`config.mk`:
```
export PLATFORM = asap7
export DESIGN_NAME = tag_hex_streamer
export DESIGN_NICKNAME = d
export VERILOG_FILES = /design/src/rtl/tag_hex_streamer.sv
export SDC_FILE = /design/constraint.sdc
export NUM_CORES = 1
export LEC_CHECK = 0
export ABC_AREA = 1
export BUFFER_PORTS_ARGS = -buffer_cell BUFx2_ASAP7_75t_R
export CAP_MARGIN = 10
export CORE_MARGIN = 0.75
export CORE_UTILIZATION = 50
export CORNER = TC
export CTS_CLUSTER_DIAMETER = 5
export DETAILED_ROUTE_END_ITERATION = 6
export GPL_ROUTABILITY_DRIVEN = 0
export PLACE_DENSITY_LB_ADDON = 0.08
export SLEW_MARGIN = 40
export SYNTH_ARGS = -nofsm -noshare
export SYNTH_HDL_FRONTEND = slang
export SYNTH_SLANG_ARGS = --single-unit
```
`constraint.sdc`:
```
# times in ps, capacitances in fF
create_clock -name i_Clock -period 485 [get_ports i_Clock]
set_input_delay 72.75 -clock i_Clock [delete_from_list [all_inputs] [get_ports i_Clock]]
set_output_delay 72.75 -clock i_Clock [all_outputs]
set_load 10 [all_outputs]
```
`src/rtl/tag_hex_streamer.sv`:
```
// tag_hex_streamer: turns a captured TAG_BYTES-wide tag ID into a stream of
// uppercase ASCII hex characters (MS nibble first), one character per
// downstream UART handshake (o_Tx_DV out, i_Tx_Done back).
// Optional build macro TAG_STREAM_CRLF_EN appends CR LF to every frame.
module tag_hex_streamer #(
  parameter int TAG_BYTES = 5
) (
  input  logic                   i_Clock,
  input  logic                   i_Rst_n,
  input  logic                   i_Tag_DV,
  input  logic [8*TAG_BYTES-1:0] i_Tag_ID,
  input  logic                   i_Tx_Done,
  output logic                   o_Tx_DV,
  output logic [7:0]             o_Tx_Byte,
  output logic                   o_Busy,
  output logic                   o_Tag_Drop,
  output logic                   o_Frame_Done
);

  localparam int ID_W      = 8*TAG_BYTES;
  localparam int HEX_CHARS = 2*TAG_BYTES;
`ifdef TAG_STREAM_CRLF_EN
  localparam int NUM_CHARS = HEX_CHARS + 2;
`else
  localparam int NUM_CHARS = HEX_CHARS;
`endif
  localparam int IDX_W = $clog2(NUM_CHARS);
  localparam logic [IDX_W-1:0] LAST_IDX = IDX_W'(NUM_CHARS-1);

  typedef enum logic [1:0] {S_IDLE, S_SEND, S_WAIT} state_t;

  state_t           state_q;
  logic [IDX_W-1:0] idx_q;
  logic [ID_W-1:0]  id_q;
  logic             tx_dv_q;
  logic [7:0]       tx_byte_q;
  logic             busy_q;
  logic             drop_q;
  logic             done_q;

  // Captured ID viewed as nibbles; element HEX_CHARS-1 is the MS nibble.
  logic [HEX_CHARS-1:0][3:0] nibs;
  logic [3:0]                nib;
  logic [7:0]                char_d;

  assign nibs = id_q;

  // Select the nibble for the current character index and map it to ASCII.
  always_comb begin
    nib = 4'h0;
    for (int k = 0; k < HEX_CHARS; k++) begin
      if (idx_q == IDX_W'(k)) nib = nibs[HEX_CHARS-1-k];
    end
    if (nib < 4'd10) char_d = 8'h30 + {4'h0, nib};
    else             char_d = 8'h37 + {4'h0, nib};
`ifdef TAG_STREAM_CRLF_EN
    if (idx_q == IDX_W'(HEX_CHARS))        char_d = 8'h0D;
    else if (idx_q == IDX_W'(HEX_CHARS+1)) char_d = 8'h0A;
`endif
  end

  // Frame sequencer: capture, emit one character, wait for its completion.
  always_ff @(posedge i_Clock) begin
    if (!i_Rst_n) begin
      state_q   <= S_IDLE;
      idx_q     <= '0;
      id_q      <= '0;
      tx_dv_q   <= 1'b0;
      tx_byte_q <= 8'h00;
      busy_q    <= 1'b0;
      drop_q    <= 1'b0;
      done_q    <= 1'b0;
    end else begin
      tx_dv_q <= 1'b0;
      drop_q  <= 1'b0;
      done_q  <= 1'b0;
      // Any strobe arriving while a frame is in flight (including the cycle
      // of the final i_Tx_Done) is rejected; the ID register is untouched.
      if (i_Tag_DV && (state_q != S_IDLE)) drop_q <= 1'b1;
      case (state_q)
        S_IDLE: begin
          if (i_Tag_DV) begin
            id_q    <= i_Tag_ID;
            idx_q   <= '0;
            busy_q  <= 1'b1;
            state_q <= S_SEND;
          end
        end
        S_SEND: begin
          tx_dv_q   <= 1'b1;
          tx_byte_q <= char_d;
          state_q   <= S_WAIT;
        end
        S_WAIT: begin
          if (i_Tx_Done) begin
            if (idx_q == LAST_IDX) begin
              done_q  <= 1'b1;
              busy_q  <= 1'b0;
              state_q <= S_IDLE;
            end else begin
              idx_q   <= idx_q + IDX_W'(1);
              state_q <= S_SEND;
            end
          end
        end
        default: state_q <= S_IDLE;
      endcase
    end
  end

  assign o_Tx_DV      = tx_dv_q;
  assign o_Tx_Byte    = tx_byte_q;
  assign o_Busy       = busy_q;
  assign o_Tag_Drop   = drop_q;
  assign o_Frame_Done = done_q;

endmodule

```
`asap7_excerpts/config.mk`:
```
# Excerpt of asap7/config.mk
# A value set with ?= is a default, which the design's own settings replace.
export DONT_USE_CELLS          = *x1p*_ASAP7* *xp*_ASAP7*
export DONT_USE_CELLS          += SDF* ICG*
export PLACE_DENSITY ?= 0.60
export MIN_ROUTING_LAYER       ?= M2
export MIN_CLK_ROUTING_LAYER   ?= M4
export MAX_ROUTING_LAYER       ?= M7
```
`asap7_excerpts/tech.lef`:
```
# Excerpt of asap7/lef/asap7_tech_1x_201209.lef
LAYER M2
  TYPE ROUTING ;
  DIRECTION HORIZONTAL ;
  WIDTH 0.018 ;
  PITCH 0.045 0.036 ;
END M2
LAYER M3
  TYPE ROUTING ;
  DIRECTION VERTICAL ;
  PITCH 0.036 ;
  WIDTH 0.018 ;
END M3
LAYER M4
  TYPE ROUTING ;
  DIRECTION HORIZONTAL ;
  PITCH 0.048 ;
  WIDTH 0.024 ;
END M4
LAYER M5
  TYPE ROUTING ;
  DIRECTION VERTICAL ;
  PITCH 0.048 ;
  WIDTH 0.024 ;
END M5
LAYER M6
  TYPE ROUTING ;
  DIRECTION HORIZONTAL ;
  PITCH 0.064 ;
  WIDTH 0.032 ;
END M6
LAYER M7
  TYPE ROUTING ;
  DIRECTION VERTICAL ;
  PITCH 0.064 ;
  WIDTH 0.032 ;
  TYPE ROUTING ;
  DIRECTION VERTICAL ;
END M7
# Excerpt of asap7/lef/asap7sc7p5t_28_R_1x_220121a.lef
SITE asap7sc7p5t
  CLASS CORE ;
  SIZE 0.054 BY 0.270 ;
END asap7sc7p5t
```
`asap7_excerpts/setRC.tcl`:
```
# Excerpt of asap7/setRC.tcl
# Resistance in kohm and capacitance in fF, per um of wire. Final timing uses extracted values instead.
set_layer_rc -layer M2 -resistance 4.62311E-02 -capacitance 1.84542E-01
set_layer_rc -layer M3 -resistance 3.63251E-02 -capacitance 1.53955E-01
set_layer_rc -layer M4 -resistance 2.03083E-02 -capacitance 1.89434E-01
set_layer_rc -layer M5 -resistance 1.93005E-02 -capacitance 1.71593E-01
set_layer_rc -layer M6 -resistance 1.18619E-02 -capacitance 1.76146E-01
set_layer_rc -layer M7 -resistance 1.25311E-02 -capacitance 1.47030E-01
set_wire_rc -signal -resistance 3.23151E-02 -capacitance 1.73323E-01
set_wire_rc -clock -resistance 5.13971E-02 -capacitance 1.44549E-01
```
`asap7_excerpts/cells.lib`:
```
/* An excerpt, not the whole library; the values are those that the flow read. It holds, for a
   selection of cell families, the type with the most total area after synthesis (run 1). Some cells
   of the worst setup path after layout (run 1) are included. Some of that path's arcs have their
   delay table, in full. Units and nominal conditions, the same in each file, are given once.
   Everything else is left out. */
/* asap7/lib/NLDM/asap7sc7p5t_OA_RVT_TT_nldm_211120.lib.gz */
library (asap7sc7p5t_OA_RVT_TT_nldm_211120) {
  delay_model : table_lookup;
  capacitive_load_unit (1,ff);
  leakage_power_unit : "1pW";
  time_unit : "1ps";
  voltage_unit : "1V";
  nom_temperature : 25;
  nom_voltage : 0.7;
  operating_conditions (PVT_0P7V_25C) {
    process : 1;
    temperature : 25;
    voltage : 0.7;
  }
  cell (OA21x2_ASAP7_75t_R) {
    area : 0.10206;
    leakage_power () {
      value : 177.822;
    }
    pin (Y) {
      direction : output;
      function : "(A1 * B) + (A2 * B)";
    }
    pin (A1) {
      direction : input;
      capacitance : 0.554684;
    }
    pin (A2) {
      direction : input;
      capacitance : 0.584891;
    }
    pin (B) {
      direction : input;
      capacitance : 0.572654;
    }
  }
}
/* asap7/lib/NLDM/asap7sc7p5t_SEQ_RVT_TT_nldm_220123.lib */
library (asap7sc7p5t_SEQ_RVT_TT_nldm_220123) {
  lu_table_template (delay_template_7x7) {
    variable_1 : input_net_transition;
    variable_2 : total_output_net_capacitance;
  }
  cell (DFFHQNx1_ASAP7_75t_R) {
    area : 0.2916;
    leakage_power () {
      value : 229.737;
    }
    pin (QN) {
      direction : output;
      function : "IQN";
      timing () {
        related_pin : "CLK";
        timing_sense : non_unate;
        timing_type : rising_edge;
        cell_fall (delay_template_7x7) {
          index_1 ("5, 10, 20, 40, 80, 160, 320");
          index_2 ("0.72, 1.44, 2.88, 5.76, 11.52, 23.04, 46.08");
          values ( \
            "45.3965, 50.6291, 58.9449, 71.3712, 92.0028, 130.155, 205.035", \
            "47.1353, 52.3665, 60.6831, 73.1098, 93.7363, 131.906, 206.78", \
            "50.4067, 55.6394, 63.9543, 76.3841, 97.0178, 135.181, 210.049", \
            "56.0443, 61.2689, 69.5821, 82.014, 102.663, 140.816, 215.688", \
            "63.7522, 69.0054, 77.3232, 89.7627, 110.403, 148.556, 223.446", \
            "74.2208, 79.4393, 87.7537, 100.194, 120.85, 159.017, 233.905", \
            "88.24, 93.4425, 101.744, 114.199, 134.848, 173.039, 247.907" \
          );
        }
      }
    }
    pin (CLK) {
      direction : input;
      capacitance : 0.474736;
    }
    pin (D) {
      direction : input;
      capacitance : 0.558822;
    }
    ff (IQN,IQNN) {
      clocked_on : "CLK";
      next_state : "!D";
    }
  }
}
/* asap7/lib/NLDM/asap7sc7p5t_SIMPLE_RVT_TT_nldm_211120.lib.gz */
library (asap7sc7p5t_SIMPLE_RVT_TT_nldm_211120) {
  lu_table_template (delay_template_7x7_x1) {
    variable_1 : input_net_transition;
    variable_2 : total_output_net_capacitance;
  }
  cell (NAND2x1_ASAP7_75t_R) {
    area : 0.08748;
    leakage_power () {
      value : 91.2355;
    }
    pin (Y) {
      direction : output;
      function : "(!A) + (!B)";
    }
    pin (A) {
      direction : input;
      capacitance : 0.990183;
    }
    pin (B) {
      direction : input;
      capacitance : 0.990331;
    }
  }
  cell (NAND3x1_ASAP7_75t_R) {
    area : 0.16038;
    pin (Y) {
      direction : output;
      function : "(!A) + (!B) + (!C)";
      timing () {
        related_pin : "B";
        timing_sense : negative_unate;
        timing_type : combinational;
        cell_fall (delay_template_7x7_x1) {
          index_1 ("5, 10, 20, 40, 80, 160, 320");
          index_2 ("0.72, 1.44, 2.88, 5.76, 11.52, 23.04, 46.08");
          values ( \
            "8.4492, 10.4928, 14.5362, 22.5842, 38.6532, 70.7632, 134.962", \
            "9.80145, 11.8788, 15.9374, 23.9916, 40.0464, 72.1701, 136.338", \
            "11.6902, 14.0938, 18.4197, 26.5302, 42.5503, 74.6557, 138.92", \
            "14.3025, 17.3081, 22.3745, 31.3846, 47.615, 79.7528, 143.841", \
            "17.3113, 21.3925, 28.0772, 38.8697, 57.089, 89.4011, 153.374", \
            "19.6304, 25.4226, 34.6986, 49.3591, 71.8539, 108.411, 173.532", \
            "19.1194, 27.4655, 40.527, 60.9167, 91.2029, 136.963, 211.546" \
          );
        }
      }
    }
    pin (A) {
      direction : input;
      capacitance : 1.29358;
    }
    pin (B) {
      direction : input;
      capacitance : 1.26033;
    }
    pin (C) {
      direction : input;
      capacitance : 1.208;
    }
  }
  cell (NOR2x1_ASAP7_75t_R) {
    area : 0.08748;
    pin (Y) {
      direction : output;
      function : "(!A * !B)";
      timing () {
        related_pin : "B";
        timing_sense : negative_unate;
        timing_type : combinational;
        cell_fall (delay_template_7x7_x1) {
          index_1 ("5, 10, 20, 40, 80, 160, 320");
          index_2 ("0.72, 1.44, 2.88, 5.76, 11.52, 23.04, 46.08");
          values ( \
            "7.43746, 9.9339, 14.7059, 24.0768, 42.7838, 80.1094, 154.764", \
            "9.06089, 11.5417, 16.4448, 25.7787, 44.5342, 81.8424, 156.466", \
            "11.6821, 14.8341, 19.867, 29.299, 48.0189, 85.2409, 159.968", \
            "15.2783, 19.5744, 26.2043, 36.3938, 55.0684, 92.5107, 166.811", \
            "20.1884, 25.9605, 35.1044, 48.7026, 69.7167, 107.044, 181.205", \
            "26.9752, 34.8514, 47.2917, 66.0905, 94.0984, 135.964, 210.14", \
            "36.3657, 47.0843, 63.6853, 89.4632, 127.108, 184.665, 268.804" \
          );
        }
      }
    }
    pin (A) {
      direction : input;
      capacitance : 1.00136;
    }
    pin (B) {
      direction : input;
      capacitance : 1.01718;
    }
  }
  cell (NOR3x1_ASAP7_75t_R) {
    area : 0.16038;
    leakage_power () {
      value : 93.686;
    }
    pin (Y) {
      direction : output;
      function : "(!A * !B * !C)";
    }
    pin (A) {
      direction : input;
      capacitance : 1.31584;
    }
    pin (B) {
      direction : input;
      capacitance : 1.27821;
    }
    pin (C) {
      direction : input;
      capacitance : 1.2352;
    }
  }
}
```
== Use of the excerpt's cells after synthesis (run 1) ==
{| class="wikitable"
|+ Instances and area
! library cell !! count !! area of all instances (sq um)
|-
| DFFHQNx1 || 56 || 16.330
|-
| OA21x2 || 48 || 4.899
|-
| NAND2x1 || 33 || 2.887
|-
| NOR3x1 || 12 || 1.925
|-
| NOR2x1 || 21 || 1.837
|-
| NAND3x1 || 5 || 0.802
|-
| other types (20) || 147 || 13.180
|-
| all cells || 322 || 41.859
|}

== Worst setup path after layout (run 1), arc by arc ==
Loads are pin plus wire capacitance. Wire resistance can move a delay away from a plain table lookup.

* Path type: register -> register
* Clock arrival at the launching flip-flop: 58.4 ps

{| class="wikitable"
|+ Arc by arc
! library cell !! arc !! transitions !! input wire delay (ps) !! input slew (ps) !! fanout !! output load (fF) !! arc delay (ps)
|-
| DFFHQNx1 || CLK to QN || rise to fall || 0.0 || 46.6 || 3 || 4.15 || 76.1
|-
| NAND2x1 || A to Y || fall to rise || 0.3 || 44.9 || 12 || 14.35 || 78.5
|-
| NOR2x1 || A to Y || rise to fall || 1.5 || 140.2 || 4 || 3.87 || 53.5
|-
| NAND2x1 || B to Y || fall to rise || 0.3 || 59.8 || 1 || 1.48 || 26.8
|-
| NAND3x1 || B to Y || rise to fall || 0.2 || 29.0 || 2 || 2.29 || 18.2
|-
| NOR2x1 || A to Y || fall to rise || 0.2 || 23.5 || 2 || 2.27 || 20.7
|-
| NOR2x1 || B to Y || rise to fall || 0.1 || 27.2 || 2 || 1.73 || 17.6
|-
| NAND2x1 || A to Y || fall to rise || 0.1 || 22.0 || 2 || 1.66 || 20.3
|-
| OA211x2 || B to Y || rise to rise || 0.1 || 23.2 || 1 || 0.75 || 29.3
|}

* Arrival time: 402.4 ps
* Data required time: 532.3 ps
* Slack: 130.0 ps

==> results of run 1 <==
[stage by stage]
| step | cells | area [um^2] |
|---|---|---|
| 2_1_floorplan | 322 | 41.9 |
| 4_1_cts | 433 | 47.0 |
| 5_1_grt | 433 | 47.0 |
| 6_report | 433 | 47.0 |
| 3_5_place_dp | 426 | 46.4 |
| 3_3_place_gp | 426 | 46.4 |
[flip-flops by register name, summed over array words and instances (netlist names)]
register	cells
o_Tag_Drop	1
id_q	40
o_Frame_Done	1
state_q	2
o_Tx_DV	1
o_Busy	1
o_Tx_Byte	6
idx_q	4
[worst max-delay path, stage by stage (launching register included)]
cell and delay [ps]:
DFFHQNx1 76, NAND2x1 78, NOR2x1 54, NAND2x1 27, NAND3x1 18, NOR2x1 21, NOR2x1 18, NAND2x1 20
OA211x2 29
[power by group]
group | internal (W) | leakage (nW) | switching, W
combinational | 0.0000336 | 25.7 | 0.0000437
sequential | 0.000151 | 12.6 | 0.00000830
clock | 0.0000213 | 0.716 | 0.0000399
total | 0.000206 | 39.0 | 0.0000919
[cells by family (layout without fill, tap and decap cells)]
group,count (synthesis),after routing,share of synthesized area (%)
xor+xnor,1,1,0.418
simple gates,95,95,24.3
compound gates,104,104,27.2
flops,56,56,39.0
buf+inv,65,110,8.88
other cells,1,1,0.104
[routing by layer]
layer	part of all wire, %	GRT usage [%]
M7	0	0
M6	0	0
M5	3.0	2.14
M4	6.0	2.42
M3	48	15.8
M2	43	18.9
[placed cells by master, fill, tap and decap left out]
| cell type | instances |
|---|---|
| AND2x2 | 2 |
| AND3x1 | 9 |
| AO21x1 | 14 |
| AOI211x1 | 4 |
| AOI21x1 | 9 |
| AOI22x1 | 5 |
| BUFx10 | 1 |
| BUFx2 | 60 |
| BUFx3 | 1 |
| BUFx6f | 1 |
| DFFHQNx1 | 56 |
| INVx1 | 42 |
| INVx2 | 4 |
| INVx5 | 1 |
| NAND2x1 | 33 |
| NAND2x2 | 5 |
| NAND3x1 | 5 |
| NOR2x1 | 21 |
| NOR2x2 | 6 |
| NOR3x1 | 12 |
| OA211x2 | 20 |
| OA21x2 | 48 |
| OAI21x1 | 4 |
| OR3x1 | 2 |
| TIELOx1 | 1 |
| XOR2x1 | 1 |
[final cells by class]
cell class / instances / area share, %
flip-flops and latches: 56 / 34.7
tie cells: 1 / 0.0930
clock buffers: 7 / 1.36
repair buffers: 56 / 8.86
well taps: 66 / 4.09
multi-input cells: 200 / 46.3
inverters: 47 / 4.62
[final timing paths]
path	endpoint	slack, ps	cells after the start
worst max register to register	o_Tx_Byte[5]	130	8
worst max-delay path	o_Tx_Byte[5]	130	8
worst min register to register	o_Tx_Byte[1]	65	2
worst min-delay path	o_Tag_Drop	23	2
==> results.cfg, run 1 <==
[run_status]
status = finished, final reports clean

[final_layout]
num-nets-final = 411
diodes = 0
regArea_um2 = 16.3
drive_gt1_share_pct = 40.6
n_fill_cell = 471
final_util_pct = 57.9
area_growth_syn_to_layout_pct = 12.4
multi_input_area_um2 = 21.8

[global_routing]
grt_pass1_wl_um = 1160
grt_max_degree = 53
grt-ovfl-total = 0
grt_pass1_vias = 2589
grtUsageTotal_pct = 8.05

[synthesis]
yosysTopAreaCellShare_pct = 39.0
syn-instance-count = 322
synth_area_um2 = 41.9
ys_types = 26
synth.avg_cell_area_um2 = 0.130
synth-seq-cells = 56
async_flop_share_pct = 0
ys.warnings.count = 1
syn-num-nets = 366
seq_area_frac_synth_pct = 39.0
synthMostInstantiatedCell = DFFHQNx1
synth.area.top_cells = DFFHQNx1, OA21x2, NAND2x1
synth_commonest_cells = DFFHQNx1, OA21x2, INVx1, NAND2x1, NOR2x1
yosys.area.top_type = DFFHQNx1
synthFlopType = DFFHQNx1

[clocking]
cts_buffers = 5
path_clk_slew_ps = 47
cts_hold_buffers = 0
cts-resized-gates = 0
cts_sinks = 56
clk-insertion-delay-late_ps = 59
tritoncts = done
htree_num_levels = 2
clock_path_buffers = 2
cts_setup_buffers = 0
root_buffer = BUFx2

[routing]
first_pass_iters = 3
avgRoutedWirePerCell_um = 1.63
m4_wirelength_um = 42
drt_iter0_markers = 62
vias = 2736
post-route-drc-count = 0
vias_per_cell = 6.32
ant_nets = 0
m3_length_um = 337
m2Wirelength_um = 302
routed_wl_um = 704

[worst_setup_path]
path_class = register to register
endpoint_kind = register
crit_path_start = idx_q[2]
crit_path_start_kind = register
cp_max_fo = 12
r2r_start = idx_q[2]
arrival_ps = 402
required_ps = 532

[power]
power_density_mw_per_mm2 = 6330
p_total_w = 0.000298
p_leak_nw = 39.0
irDropWorstVdd_mv = 1.69

[sta]
rsz0062_at_grt = no
setup_viol = 0
fin_crit_ps = 355
finClkSkew_ps = 6.40
hold_ws_ps = 22.9
worstMarginPinSlew_ps = 181
slew_viol_final = 0
slew_headroom_pct = 43.4
post-route-period-util_pct = 73.2
tns_ps = 0
fmax_mhz = 2820
postLayoutSetupSlackWorst_ps = 130
hold_violations = 0

[placement]
dp_hpwl_um = 538
io_buffers = 54
dp_slack_ps = 134

[floorplanning]
dieArea_um2 = 113
die_w_um = 10.6
ioPinCount = 56
start_util_pct = 51.5
rows = 33
die_h_um = 10.6
core_area_um2 = 81.3

[worst_hold_path]
hp-class = input pin to register
hp-start = i_Tag_DV

[run]
maxCapViolCount = 0
(Power assumes the default switching activity.)
==> run 2: changes to the inputs <==
==> constraint.sdc (replaced) <==
# times in ps, capacitances in fF
create_clock -name i_Clock -period 364 [get_ports i_Clock]
set_input_delay 54.6 -clock i_Clock [delete_from_list [all_inputs] [get_ports i_Clock]]
set_output_delay 54.6 -clock i_Clock [all_outputs]
set_load 10 [all_outputs]
==> run 2 against run 1 <==
Net effect:
- wire length stayed put
- sequential share of layout area down 0.42 points
- sequential power is 32% higher
- sequential cell count is the same
- global-route usage about the same
==> results.cfg, run 2 (same netlist as run 1, synthesis figures left out) <==
[final_layout]
layoutNonFillerInstCount = 439
final_cell_mix = BUFx2, DFFHQNx1, OA21x2, INVx1, NAND2x1
num-nets-final = 417
largest_register_ffs = 40
regMostFlops = id_q
final_util_pct = 58.6
regArea_um2 = 16.3
multi_input_area_um2 = 21.8
n_fill_cell = 478
drive_gt1_share_pct = 41.6
diodes = 0
area_growth_syn_to_layout_pct = 13.8
final_common_cell = BUFx2

[power]
irDropWorstVdd_mv = 1.95
p_total_w = 0.000401
p_leak_nw = 40.0
power_density_mw_per_mm2 = 8410

[sta]
rsz0062_at_grt = no
fin_crit_ps = 337
post-route-period-util_pct = 92.6
slew_viol_final = 0
finClkSkew_ps = 6.73
tns_ps = 0
fmax_mhz = 2970
slew_headroom_pct = 71.5
setup_viol = 0
hold_ws_ps = 4.85
worstMarginPinSlew_ps = 91.2
hold_violations = 0

[worst_hold_path]
hp-start = i_Tag_DV
whs_path_depth = 2
hp-class = input pin to register
min_to = o_Tag_Drop

[floorplanning]
dieArea_um2 = 113
die_h_um = 10.6
die_w_um = 10.6
rows = 33
start_util_pct = 51.5
ioPinCount = 56
core_area_um2 = 81.3

[routing]
vias_per_cell = 6.28
m3_length_um = 336
m4_wirelength_um = 43
vias = 2759
ant_nets = 0
avgRoutedWirePerCell_um = 1.60
m2Wirelength_um = 294
first_pass_iters = 3
drt_iter0_markers = 62
routed_wl_um = 704
post-route-drc-count = 0

[global_routing]
grt_max_degree = 29
grt_pass1_vias = 2790
grt-ovfl-total = 0
grtUsageTotal_pct = 8.04
grt_pass1_wl_um = 1180

[worst_setup_path]
path_class = register to register
cp_max_fo = 7
r2r_start = idx_q[1]
r2r_end = o_Tx_Byte[1]
r2r_setup_slack_ps = 27
reg2reg_depth = 11
arrival_ps = 380
crit_path_start_kind = register
endpoint_kind = register
required_ps = 407

[placement]
io_buffers = 54
dp_hpwl_um = 544
dp_cells = 432

[clocking]
htree_num_levels = 2
cts_hold_buffers = 0
clock_path_buffers = 2
path_clk_slew_ps = 49
cts-resized-gates = 0
cts_setup_buffers = 0
cts_buffers = 5
root_buffer = BUFx2
clk-insertion-delay-late_ps = 60
tritoncts = done
cts_sinks = 56

[run]
maxCapViolCount = 0

[run_status]
status = finished, final reports clean
run 2: cell types whose count changed in the layout (fill, tap and decap cells not counted), sizes merged:
| cell | previous run | this run |
|---|---|---|
| BUF | 63 | 69 |
run 2: area by class of cell:
class,instances,area share [%]
Sequential cell,56,34.3
Tie cell,1,0.0918
Clock buffer,7,1.35
Inverter,47,4.56
Tap cell,66,4.04
Multi-Input combinational cell,200,45.7
Timing Repair Buffer,62,9.98
run 2: power breakdown:
part,switching (W),internal [W]
logic,0.0000592,0.0000467
clock network,0.0000542,0.0000284
registers,0.0000108,0.000201
total,0.000124,0.000277
run 2: per-stage QoR:
| step | area [um^2] | worst slack (ps) |
|---|---|---|
| final | 47.6 | 26.8 |
| after global routing | 47.6 | 11.5 |
| after CTS | 47.6 | 25.9 |
| after detailed placement | 47.0 | 35.3 |
| after global placement | 47.0 | 38.7 |
| after floorplan | 41.9 | 61.9 |
run 2: worst max path at each step:
stage	from	end	cells past startpoint
3_3_place_gp	idx_q[1]	o_Tx_Byte[1]	11
3_5_place_dp	idx_q[1]	o_Tx_Byte[1]	11
2_1_floorplan	idx_q[0]	o_Tx_Byte[0]	10
6_report	idx_q[1]	o_Tx_Byte[1]	11
4_1_cts	idx_q[1]	o_Tx_Byte[1]	11
5_1_grt	idx_q[1]	o_Tx_Byte[1]	11
run 2: routing by layer:
metal  global-route usage [%]  vias up  part of all wire [%]
M1                          -     1158                     -
M2                       18.1     1448                    42
M3                       16.3      119                    48
M4                       2.20       34                   6.1
M5                       2.40        0                   4.1
M6                          0        0                     0
M7                          0        -                     0
run 2: worst max-delay path, cell delays in order, from the launching register on:
cell	delay, ps
DFFHQNx1	98
NOR2x1	38
INVx2	21
NOR2x1	29
NAND2x1	18
AND3x1	28
NAND2x1	11
AOI21x1	21
INVx2	17
NOR2x2	15
OAI21x1	11
AOI21x1	12
==> run 3: changes to the inputs <==
--- a/config.mk
+++ b/config.mk
@@ -14,6 +14,7 @@
 export CTS_CLUSTER_DIAMETER = 5
 export DETAILED_ROUTE_END_ITERATION = 6
 export GPL_ROUTABILITY_DRIVEN = 0
+export GPL_TIMING_DRIVEN = 0
 export PLACE_DENSITY_LB_ADDON = 0.08
 export SLEW_MARGIN = 40
 export SYNTH_ARGS = -nofsm -noshare
==> constraint.sdc (replaced) <==
# times in ps, capacitances in fF
create_clock -name i_Clock -period 337 [get_ports i_Clock]
set_input_delay 50.55 -clock i_Clock [delete_from_list [all_inputs] [get_ports i_Clock]]
set_output_delay 50.55 -clock i_Clock [all_outputs]
set_load 10 [all_outputs]
==> run 3 against run 2 <==
Net effect:
- clock power up 2.5%
- fmax is 4.8% higher
- final cell count up 3.2%
- cell area rose by 2.1%
- clock skew rose by 0.16 ps
- register-to-register slack got worse by 11 ps
- global-route usage up 0.24 points
- critical path type unchanged
- largest cell class unchanged
- largest power group unchanged
==> results.cfg, run 3 (same netlist as run 1, synthesis figures left out) <==
[routing]
routed_wl_um = 733
drt_iter0_markers = 48
vias_per_cell = 6.25
post-route-drc-count = 0
avgRoutedWirePerCell_um = 1.62
first_pass_iters = 2
vias = 2832
ant_nets = 0

[clocking]
cts-resized-gates = 0
clock_path_buffers = 2
htree_num_levels = 2
cts_buffers = 5
path_clk_slew_ps = 49
cts_sinks = 56
root_buffer = BUFx2
tritoncts = done
clk-insertion-delay-late_ps = 59

[global_routing]
grt_pass1_wl_um = 1180
grtUsageTotal_pct = 8.28
grt-ovfl-total = 0
grt_max_degree = 16
grt_pass1_vias = 2672

[placement]
dp_hpwl_um = 574
dp_cells = 442
io_buffers = 54
place_area_um2 = 47.7

[sta]
tns_ps = 0
setup_viol = 0
fmax_mhz = 3110
slew_headroom_pct = 80.7
finClkSkew_ps = 6.89
fin_crit_ps = 322
post-route-period-util_pct = 95.5
worstMarginPinSlew_ps = 61.9
rsz0062_at_grt = no
slew_viol_final = 0
hold_violations = 0

[floorplanning]
core_area_um2 = 81.3
die_h_um = 10.6
ioPinCount = 56
die_w_um = 10.6
rows = 33
dieArea_um2 = 113
start_util_pct = 51.5

[final_layout]
final_cell_mix = BUFx2, DFFHQNx1, OA21x2, INVx1, NAND2x1
diodes = 0
largest_register_ffs = 40
regMostFlops = id_q
final_common_cell = BUFx2
layoutNonFillerInstCount = 453
finalInstanceArea_um2 = 48.7
area_growth_syn_to_layout_pct = 16.2
drive_gt1_share_pct = 43.4
num-nets-final = 431

[run_status]
status = finished, final reports clean

[power]
p_total_w = 0.000433
power_density_mw_per_mm2 = 8900
p_leak_nw = 41.3
irDropWorstVdd_mv = 2.22

[worst_setup_path]
arrival_ps = 365
path_class = register to register
cp_max_fo = 9
required_ps = 380
endpoint_kind = register
crit_path_start_kind = register

[worst_hold_path]
hp-class = input pin to register

[run]
maxCapViolCount = 0
[run 3: layout make-up]
class / count / area (um^2)
Fill cell: 496 / 32.7
Tie cell: 1 / 0.0437
Buffer: 18 / 1.56
Inverter: 47 / 2.16
Tap cell: 66 / 1.92
Clock buffer: 7 / 0.598
Sequential cell: 56 / 16.3
Multi-Input combinational cell: 200 / 21.8
Timing Repair Buffer: 58 / 4.27
[run 3: power by group]
part           switching, W  internal, W
clock             0.0000586    0.0000260
combinational     0.0000673    0.0000535
sequential       0.00000969     0.000218
[run 3: critical path: stages, from the launching register on]
cell and delay [ps]:
DFFHQNx1 68, BUFx12f 27, NAND2x2 34, NOR2x2 33, AO21x1 31, AOI21x1 21, NOR2x2 24, NAND2x2 20
AND2x2 24, OAI21x1 12, AOI21x1 12
[run 3: stage by stage]
step           worst slack [ps]  hold WS (ps)  util [%]
5_1_grt                  0.0454         0.423      59.8
6_report                   15.3          4.72      59.8
3_3_place_gp               14.5          66.2      58.7
2_1_floorplan              34.9          53.1         -
4_1_cts                    4.97         0.722      59.4
3_5_place_dp               11.7          66.4      58.7
[run 3: final timing paths]
| path | startpoint | endpoint | slack, ps | depth (start not counted) |
|---|---|---|---|---|
| worst max-delay path | idx_q[0] | o_Tx_Byte[1] | 15 | 10 |
| worst min-delay path | i_Tag_ID[18] | id_q[18] | 5 | 2 |
| worst max register to register | idx_q[0] | o_Tx_Byte[1] | 15 | 10 |
| worst min register to register | o_Tx_Byte[1] | o_Tx_Byte[1] | 65 | 2 |
[run 3: timing repair]
| action | 4_1_cts | 5_1_grt |
|---|---|---|
| setup buffers | 0 | 3 |
| hold endpoints to repair | 0 | 1 |
| hold buffers | 0 | 1 |
| endpoints found under the setup margin | 0 | 3 |
[run 3: layer usage]
metal | wire, um | vias up | global-route usage (%)
M7 | 0 | - | 0
M5 | 26 | 0 | 2.18
M6 | 0 | 0 | 0
M2 | 301 | 1494 | 19.4
M3 | 361 | 115 | 16.5
M1 | - | 1187 | -
M4 | 44 | 36 | 2.20
